--- src/rtl/alu_op_sequencer_if.sv ---
// Control-side interface of the ALU operation sequencer: the start/done
// handshake from decode plus the register/bus strobes toward the datapath.
interface alu_op_sequencer_if #(
    parameter int NUM_REGS = 16,
    parameter int IDX_W    = 4,
    parameter int OP_W     = 5
);
    // Request from decode
    logic                start;
    logic [OP_W-1:0]     op_in;
    logic [IDX_W-1:0]    rs_idx;
    logic [IDX_W-1:0]    rt_idx;
    logic [IDX_W-1:0]    rd_idx;

    // Datapath strobes
    logic [NUM_REGS-1:0] rout;
    logic [NUM_REGS-1:0] rin;
    logic                yin;
    logic                zlowin;
    logic                zhighin;
    logic                zlowout;
    logic                zhighout;
    logic                loin;
    logic                hiin;
    logic [OP_W-1:0]     alu_op;

    // Handshake status
    logic                busy;
    logic                done;
    logic                err;

    // Decode side: issues requests, observes strobes and status
    modport master (
        output start, op_in, rs_idx, rt_idx, rd_idx,
        input  rout, rin, yin, zlowin, zhighin, zlowout, zhighout,
               loin, hiin, alu_op, busy, done, err
    );

    // Sequencer side
    modport slave (
        input  start, op_in, rs_idx, rt_idx, rd_idx,
        output rout, rin, yin, zlowin, zhighin, zlowout, zhighout,
               loin, hiin, alu_op, busy, done, err
    );
endinterface

--- src/rtl/alu_op_sequencer.sv ---
// Sequencer for one register-register ALU instruction on the shared-bus
// datapath: A -> Y, B through the ALU -> Z, then Z written back either to
// Rd (narrow) or to LO/HI (wide). All strobes are Moore outputs.
module alu_op_sequencer #(
    parameter int                   NUM_REGS  = 16,
    parameter int                   IDX_W     = 4,
    parameter int                   OP_W      = 5,
    parameter logic [(2**OP_W)-1:0] WIDE_MASK = 32'h0000_0300,
    parameter bit                   R0_ZERO   = 1'b0
) (
    input  logic              i_clock,
    input  logic              i_clear,
    alu_op_sequencer_if.slave bus
);

    typedef enum logic [2:0] {
        S_IDLE,
        S_LOAD_Y,
        S_EXEC,
        S_WB_LO,
        S_WB_HI,
        S_DONE
    } state_t;

    state_t              r_state;
    state_t              w_next;

    logic [OP_W-1:0]     r_op;
    logic [IDX_W-1:0]    r_rs;
    logic [IDX_W-1:0]    r_rt;
    logic [IDX_W-1:0]    r_rd;
    logic                r_wide;
    logic                r_err;

    logic                w_accept;
    logic                w_wide_in;
    logic                w_bad_in;
    logic [NUM_REGS-1:0] w_sel_rs;
    logic [NUM_REGS-1:0] w_sel_rt;
    logic [NUM_REGS-1:0] w_sel_rd;
    logic                w_rd_suppressed;

    // An index is unusable when it names a register that does not exist.
    function automatic logic idx_bad(input logic [IDX_W-1:0] idx);
        return 32'(idx) >= 32'(NUM_REGS);
    endfunction

    assign w_accept  = (r_state == S_IDLE) && bus.start;
    assign w_wide_in = WIDE_MASK[bus.op_in];
    // rd only matters for narrow ops; wide ops write LO/HI instead.
    assign w_bad_in  = idx_bad(bus.rs_idx) || idx_bad(bus.rt_idx) ||
                       (!w_wide_in && idx_bad(bus.rd_idx));

    // Illegal indices never reach a strobing state, so the shifts stay in range.
    assign w_sel_rs        = NUM_REGS'(1) << r_rs;
    assign w_sel_rt        = NUM_REGS'(1) << r_rt;
    assign w_sel_rd        = NUM_REGS'(1) << r_rd;
    assign w_rd_suppressed = R0_ZERO && (r_rd == '0);

    // State register; clear aborts any operation in flight.
    always_ff @(posedge i_clock) begin
        // NOTE: non-blocking so every flop samples pre-edge values.
        if (i_clear) r_state <= S_IDLE;
        else         r_state <= w_next;
    end

    // Instruction fields captured on the accepting edge only.
    always_ff @(posedge i_clock) begin
        if (i_clear) begin
            r_op   <= '0;
            r_rs   <= '0;
            r_rt   <= '0;
            r_rd   <= '0;
            r_wide <= 1'b0;
            r_err  <= 1'b0;
        end else if (w_accept) begin
            r_op   <= bus.op_in;
            r_rs   <= bus.rs_idx;
            r_rt   <= bus.rt_idx;
            r_rd   <= bus.rd_idx;
            r_wide <= w_wide_in;
            r_err  <= w_bad_in;
        end
    end

    // Next-state: linear walk, illegal requests jump straight to DONE.
    always_comb begin
        // NOTE: default first so no path leaves w_next unassigned (no latch).
        w_next = r_state;
        unique case (r_state)
            S_IDLE:   if (bus.start) w_next = w_bad_in ? S_DONE : S_LOAD_Y;
            S_LOAD_Y: w_next = S_EXEC;
            S_EXEC:   w_next = S_WB_LO;
            S_WB_LO:  w_next = r_wide ? S_WB_HI : S_DONE;
            S_WB_HI:  w_next = S_DONE;
            S_DONE:   w_next = S_IDLE;
            default:  w_next = S_IDLE;
        endcase
    end

    // Moore strobes from state and latched fields; one bus driver per cycle.
    always_comb begin
        bus.rout     = '0;
        bus.rin      = '0;
        bus.yin      = 1'b0;
        bus.zlowin   = 1'b0;
        bus.zhighin  = 1'b0;
        bus.zlowout  = 1'b0;
        bus.zhighout = 1'b0;
        bus.loin     = 1'b0;
        bus.hiin     = 1'b0;
        bus.busy     = 1'b0;
        bus.done     = 1'b0;
        bus.err      = 1'b0;
        bus.alu_op   = (r_state == S_IDLE) ? '0 : r_op;
        unique case (r_state)
            S_LOAD_Y: begin
                bus.busy = 1'b1;
                bus.rout = w_sel_rs;
                bus.yin  = 1'b1;
            end
            S_EXEC: begin
                bus.busy    = 1'b1;
                bus.rout    = w_sel_rt;
                bus.zlowin  = 1'b1;
                bus.zhighin = 1'b1;
            end
            S_WB_LO: begin
                bus.busy    = 1'b1;
                bus.zlowout = 1'b1;
                if (r_wide)                bus.loin = 1'b1;
                else if (!w_rd_suppressed) bus.rin  = w_sel_rd;
            end
            S_WB_HI: begin
                bus.busy     = 1'b1;
                bus.zhighout = 1'b1;
                bus.hiin     = 1'b1;
            end
            S_DONE: begin
                bus.done = 1'b1;
                bus.err  = r_err;
            end
            default: ;
        endcase
    end

endmodule

--- src/flat_wrapper.sv ---
// flat-port wrapper written by rule: the top's interface ports become plain ports
module alu_op_sequencer_flat 
#(
    parameter int                   NUM_REGS  = 16,
    parameter int                   IDX_W     = 4,
    parameter int                   OP_W      = 5,
    parameter logic [(2**OP_W)-1:0] WIDE_MASK = 32'h0000_0300,
    parameter bit                   R0_ZERO   = 1'b0
)
  (i_clock, i_clear, bus_start, bus_op_in, bus_rs_idx, bus_rt_idx, bus_rd_idx, bus_rout, bus_rin, bus_yin, bus_zlowin, bus_zhighin, bus_zlowout, bus_zhighout, bus_loin, bus_hiin, bus_alu_op, bus_busy, bus_done, bus_err);
  alu_op_sequencer_if #(.NUM_REGS(NUM_REGS), .IDX_W(IDX_W), .OP_W(OP_W)) bus_i ();
  input  logic i_clock;
  input  logic i_clear;
  input wire logic [$bits(bus_i.start)-1:0] bus_start;
  input wire logic [$bits(bus_i.op_in)-1:0] bus_op_in;
  input wire logic [$bits(bus_i.rs_idx)-1:0] bus_rs_idx;
  input wire logic [$bits(bus_i.rt_idx)-1:0] bus_rt_idx;
  input wire logic [$bits(bus_i.rd_idx)-1:0] bus_rd_idx;
  output wire logic [$bits(bus_i.rout)-1:0] bus_rout;
  output wire logic [$bits(bus_i.rin)-1:0] bus_rin;
  output wire logic [$bits(bus_i.yin)-1:0] bus_yin;
  output wire logic [$bits(bus_i.zlowin)-1:0] bus_zlowin;
  output wire logic [$bits(bus_i.zhighin)-1:0] bus_zhighin;
  output wire logic [$bits(bus_i.zlowout)-1:0] bus_zlowout;
  output wire logic [$bits(bus_i.zhighout)-1:0] bus_zhighout;
  output wire logic [$bits(bus_i.loin)-1:0] bus_loin;
  output wire logic [$bits(bus_i.hiin)-1:0] bus_hiin;
  output wire logic [$bits(bus_i.alu_op)-1:0] bus_alu_op;
  output wire logic [$bits(bus_i.busy)-1:0] bus_busy;
  output wire logic [$bits(bus_i.done)-1:0] bus_done;
  output wire logic [$bits(bus_i.err)-1:0] bus_err;
  assign bus_i.start = bus_start;
  assign bus_i.op_in = bus_op_in;
  assign bus_i.rs_idx = bus_rs_idx;
  assign bus_i.rt_idx = bus_rt_idx;
  assign bus_i.rd_idx = bus_rd_idx;
  assign bus_rout = bus_i.rout;
  assign bus_rin = bus_i.rin;
  assign bus_yin = bus_i.yin;
  assign bus_zlowin = bus_i.zlowin;
  assign bus_zhighin = bus_i.zhighin;
  assign bus_zlowout = bus_i.zlowout;
  assign bus_zhighout = bus_i.zhighout;
  assign bus_loin = bus_i.loin;
  assign bus_hiin = bus_i.hiin;
  assign bus_alu_op = bus_i.alu_op;
  assign bus_busy = bus_i.busy;
  assign bus_done = bus_i.done;
  assign bus_err = bus_i.err;
  alu_op_sequencer #(.NUM_REGS(NUM_REGS), .IDX_W(IDX_W), .OP_W(OP_W), .WIDE_MASK(WIDE_MASK), .R0_ZERO(R0_ZERO)) u_core (.i_clock(i_clock), .i_clear(i_clear), .bus(bus_i));
endmodule
--- config.mk ---
export PLATFORM = asap7
export DESIGN_NAME = alu_op_sequencer_flat
export DESIGN_NICKNAME = d
export VERILOG_FILES = /design/src/rtl/alu_op_sequencer_if.sv /design/src/rtl/alu_op_sequencer.sv /design/src/flat_wrapper.sv
export SDC_FILE = /design/constraint.sdc
export NUM_CORES = 1
export LEC_CHECK = 0
export ABC_AREA = 1
export BUFFER_PORTS_ARGS = -buffer_cell BUFx2_ASAP7_75t_R
export CAP_MARGIN = 20
export CORE_ASPECT_RATIO = 2
export CORE_UTILIZATION = 54
export CORNER = WC
export DETAILED_ROUTE_END_ITERATION = 10
export PLACE_DENSITY = 0.83
export SLEW_MARGIN = 20
export SYNTH_ARGS = -nofsm -noshare
export SYNTH_HDL_FRONTEND = slang
export SYNTH_SLANG_ARGS = --single-unit
--- constraint.sdc ---
# times in ps, capacitances in fF
create_clock -name i_clock -period 910 [get_ports i_clock]
set_clock_uncertainty 10 [all_clocks]
set_input_delay 182 -clock i_clock [delete_from_list [all_inputs] [get_ports i_clock]]
set_output_delay 182 -clock i_clock [all_outputs]
set_load 0.5 [all_outputs]
==> run summary, run 1 <==
worst hold path class -> flop to flop
average cell area after synthesis -> 0.123 µm²
Antenna Cells -> 0
final WL -> 406 µm
endpoint kind of the worst setup timing path -> output port
Iter 0 DRT Violations -> 29
most frequent cells in the layout -> 69 x BUFx2, 26 x NOR2x1, 21 x OAI21x1, 21 x DFFHQNx1, 20 x AOI21x1
Post-Route Utilization -> 70.0%
Register Area -> 6.12 µm²
Die Outline Area -> 72.8 µm²
Via Count -> 1,623
synthesized netlist net count -> 202
Hold Startpoint -> u_core.r_rt[2]
post-DP HPWL -> 363 µm
share of layout cells above drive strength 1 -> 37.3%
max-slew violation count -> 0
Core Rows -> 33
Seq cells post-synth -> 21
setup slack on the worst flop-to-flop path -> 402 ps
multi-input gate area in the final layout -> 14.0 µm²
Resized cells post-CTS -> 0
pin count of the biggest net entering global routing -> 35
Peak supply drop -> 1.11 mV
Warnings, synthesis -> 1
CTS tree -> built
cts bufs inserted -> 3
Port Buf Inserts -> 65
critical path start-end classification -> flop to output port
maximum level of the CTS H-tree -> 1
cell area after placement -> 27.7 µm²
worst-case headroom to the max-slew limit -> 24.3%
clk slew on worst S/H paths -> 53 ps
minimum clock period -> 816 ps
last weighted congestion value of the routability-driven placer -> 0.545
achievable frequency -> 1230 MHz
vias in the first global route -> 1,635
power density over the cells -> 2450 nW/µm²
number of cells produced by synthesis -> 182
number of remaining DRC errors -> 0
initial core utilization -> 56.0%
Die Y -> 11.1 µm
Min-Delay Path Depth -> 1
max_cap viols -> 0
data arrival at the endpoint of the critical path -> 624 ps
wire length of the first global-routing pass -> 680 µm
Syn-to-layout area delta -> 24.9%
width of the die -> 6.55 µm
number of hold violations in the final report -> 0
post-CTS setup buffers -> 0
number of hold-repair buffers added at the cts stage -> 0
net total in the final layout -> 257
drt wl/cell -> 1.34 µm
endpoint with the worst hold slack -> u_core.r_rt[2]
global-route usage over all layers -> 7.02%
Least-Margin Pin Slew -> 242 ps
unique cell type count in the Yosys netlist -> 22
global route total overflow -> 0
Tcrit/Tclk final -> 89.6%
I/O pin cnt -> 67
clock insertion delay at the later pin of the skew report -> 67 ps
Total Power Consumption -> 0.0684 mW
ratio of routed vias to standard cells -> 5.37
post-synthesis cell area -> 22.4 µm²
proportion of synthesized chip area in sequential cells -> 27.4%
total non-filler cell area in the finished layout -> 27.9 µm²
final setup vio count -> 0
Worst R2R Path Depth -> 5
Critical R2R Launch -> u_core.r_state[1]
leakage -> 339 nW
ANT nets after route -> 0
number of clock sinks -> 21
Placeable Area -> 39.9 µm²
First-pass DRT Iterations -> 4
RSZ-0062 raised after global routing -> false
commonest non-fill, non-tap cell in the layout -> BUFx2
root cell of the clock tree -> BUFx2
dpl cells -> 298
end of the worst register-to-register path -> u_core.r_rs[3]
post-route insts no fill -> 302
nature of the critical path startpoint -> flop
required time reported for the critical path endpoint -> 718 ps
buffer depth of the longest clock path -> 2
largest fanout on the critical path -> 12
status -> complete, no violations
setup TNS -> 0 ps
fill count -> 230
worst max-delay path by stage:
stage                            from           end  depth (start not counted)
floorplan           u_core.r_state[1]  bus_rout[12]                          7
global placement    u_core.r_state[1]  bus_rout[11]                          6
detailed placement  u_core.r_state[1]   bus_rout[1]                          6
CTS                 u_core.r_state[1]   bus_rout[1]                          6
global route        u_core.r_state[1]  bus_rout[14]                          6
finish              u_core.r_state[1]  bus_rout[15]                          6
state kept, by name (all words and copies together), names as in the netlist:
signal          flops
u_core.r_rt         4
u_core.r_wide       1
u_core.r_state      3
u_core.r_op         5
u_core.r_rd         4
u_core.r_rs         4
routing by layer:
metal / wire (µm) / track usage (%) / vias up
M7: 0 / 0 / -
M6: 0 / 0 / 0
M5: 21 / 2.60 / 0
M4: 40 / 3.41 / 29
M3: 223 / 15.9 / 79
M2: 121 / 11.8 / 812
M1: - / - / 703
per-stage QoR:
| stage | worst slack (ps) | hold WS [ps] |
|---|---|---|
| 6_report | 94.4 | 73.1 |
| 5_1_grt | 65.4 | 76.0 |
| 4_1_cts | 88.8 | 73.3 |
| 3_5_place_dp | 174 | 73.9 |
| 3_3_place_gp | 182 | 71.7 |
| 2_1_floorplan | 385 | 65.7 |
kinds of logic after synthesis:
kind of cell | Yosys count | share of synthesized area, %
AND/OR/NAND/NOR | 74 | 36.2
AO/OA/AOI/OAI | 52 | 26.3
flip-flops | 21 | 27.4
other | 1 | 0.195
buffers and inverters | 34 | 9.90
report_power, final:
group          switching (mW)  internal [mW]
logic                  0.0186         0.0103
registers             0.00389         0.0258
clock network         0.00594        0.00349
critical path, cell delays in order, from the launching register on:
cell and delay (ps):
DFFHQNx1 155, INVx1 62, NAND3x1 113, NOR2x1 48
OAI21x1 83, NOR3x1 53, BUFx2 40
final cells by class:
| cell class | instances | share of cell area (%) |
|---|---|---|
| clock buffer | 4 | 1.04 |
| tap | 66 | 6.89 |
| sequential | 21 | 21.9 |
| timing repair buffer | 65 | 17.0 |
| tie | 1 | 0.156 |
| multi-input combinational | 126 | 50.1 |
| inverter | 19 | 2.97 |
Yosys cell counts, drive strengths merged:
library cell  instances  area [µm²]
TIELO                 1      0.0437
AND3                  3       0.262
NOR2                 27        2.42
DFFHQN               21        6.12
AO21                  1      0.0875
OR4                   2       0.204
AND2                  3       0.262
NAND3                 2       0.321
OA21                 10        1.02
BUF                  15        1.39
AOI21                20        2.33
OAI21                21        2.45
INV                  19       0.831
OR2                   1      0.0875
NOR3                 16        2.57
NAND2                11        1.20
OR3                   9       0.787
Note: power is estimated with default switching activity, not from simulation.
==> run 2, diff against run 1 <==
Settings changed: MAX_ROUTING_LAYER set to M5, SLEW_MARGIN 20 to not set.
==> run summary, run 2 (same netlist as run 1, synthesis figures left out) <==
final WL -> 407 µm
drt wl/cell -> 1.35 µm
Peak supply drop -> 1.12 mV
ratio of routed vias to standard cells -> 5.45
wire length of the first global-routing pass -> 681 µm
Hold Worst Slack -> 69.3 ps
post-route insts no fill -> 302
most frequent cells in the layout -> 68 x BUFx2, 26 x NOR2x1, 21 x OAI21x1, 21 x DFFHQNx1, 20 x AOI21x1
cell area after placement -> 27.7 µm²
Tcrit/Tclk final -> 90.3%
share of layout cells above drive strength 1 -> 37.3%
maximum level of the CTS H-tree -> 1
Syn-to-layout area delta -> 25.5%
number of hold violations in the final report -> 0
Antenna Cells -> 0
dpl cells -> 298
buffer depth of the longest clock path -> 2
max_cap viols -> 0
achievable frequency -> 1220 MHz
critical path's top delay family -> simple AND/OR/NAND/NOR gates
post-CTS setup buffers -> 0
Via Count -> 1,646
Port Buf Inserts -> 65
Hold Startpoint -> u_core.r_rt[2]
flip-flop count of the largest register after layout -> 5
endpoint kind of the worst setup timing path -> output port
max-slew violation count -> 0
Worst Setup SP -> u_core.r_state[1]
leakage -> 342 nW
final worst slack -> 88.3 ps
initial core utilization -> 56.0%
global route total overflow -> 0
commonest non-fill, non-tap cell in the layout -> BUFx2
number of clock sinks -> 21
Die Y -> 11.1 µm
global-route usage over all layers -> 9.18%
data arrival at the endpoint of the critical path -> 630 ps
number of remaining DRC errors -> 0
ANT nets after route -> 0
CTS tree -> built
largest fanout on the critical path -> 12
number of buffers and inverters on the critical path -> 2
register bank with the most flops -> u_core.r_op
nature of the critical path startpoint -> flop
I/O pin cnt -> 67
cts bufs inserted -> 3
number of hold-repair buffers added at the cts stage -> 0
Least-Margin Pin Slew -> 243 ps
clk slew on worst S/H paths -> 57 ps
required time reported for the critical path endpoint -> 718 ps
minimum clock period -> 822 ps
width of the die -> 6.55 µm
worst-case headroom to the max-slew limit -> 24.1%
CP cell instances -> INVx1, NAND3x1, NOR2x1, OAI21x1, NOR3x1, BUFx2
worst hold path class -> flop to flop
post-DP HPWL -> 367 µm
Iter 0 DRT Violations -> 31
Crit path largest cell delay -> 157 ps
pin count of the biggest net entering global routing -> 35
setup TNS -> 0 ps
First-pass DRT Iterations -> 2
Setup WS pre-CTS -> 171 ps
worst-path cell with the longest stage delay -> DFFHQNx1
status -> complete, no violations
clock insertion delay at the later pin of the skew report -> 69 ps
power density over the cells -> 2550 nW/µm²
net total in the final layout -> 257
total non-filler cell area in the finished layout -> 28.1 µm²
last weighted congestion value of the routability-driven placer -> 0.580
Resized cells post-CTS -> 0
RSZ-0062 raised after global routing -> false
Placeable Area -> 39.9 µm²
Critical R2R Launch -> u_core.r_state[1]
critical path start-end classification -> flop to output port
Die Outline Area -> 72.8 µm²
Core Rows -> 33
root cell of the clock tree -> BUFx2
vias in the first global route -> 1,630
final setup vio count -> 0
[run 2: final cells by class]
cell class	instances	area (µm²)
tap	66	1.92
sequential	21	6.12
timing repair buffer	65	4.74
clock buffer	4	0.423
fill	224	11.9
inverter	19	0.831
tie	1	0.0437
multi-input combinational	126	14.0
[run 2: worst paths after layout]
path                                  endpoint  slack (ps)  depth (start not counted)
worst min-delay path            u_core.r_rt[2]          69                          1
worst max-delay path               bus_rout[6]          88                          6
worst min register to register  u_core.r_rt[2]          69                          1
worst max register to register  u_core.r_rd[1]         398                          5
[run 2: worst reg2reg max path, stage delays in order (launching register included)]
cell and delay, ps:
DFFHQNx1 150, INVx1 64, NOR2x2 59, NAND2x2 131, OAI21x1 46, AOI21x1 26
[run 2: power breakdown]
part / internal [mW] / total [mW] / leakage, nW / switching, mW
Clock: 0.00626 / 0.0126 / 7.07 / 0.00629
Sequential: 0.0258 / 0.0297 / 58.0 / 0.00387
Combinational: 0.0103 / 0.0292 / 277 / 0.0186
[run 2: routing by layer]
metal / track usage, % / wire length (µm) / up-vias / part of all wire [%]
M5: 2.77 / 20 / 0 / 4.9
M1: - / - / 703 / -
M4: 2.35 / 31 / 34 / 7.6
M6: - / 0 / 0 / 0
M3: 16.1 / 223 / 84 / 55
M2: 12.6 / 131 / 825 / 32
M7: - / 0 / - / 0
[run 2: metrics by stage]
| stage | util, % | power (mW) |
|---|---|---|
| 2_1_floorplan | - | 0.0563 |
| 3_3_place_gp | 69.3 | 0.0598 |
| 3_5_place_dp | 69.3 | 0.0602 |
| 4_1_cts | 70.3 | 0.0721 |
| 5_1_grt | 70.3 | 0.0742 |
| 6_report | 70.3 | 0.0715 |
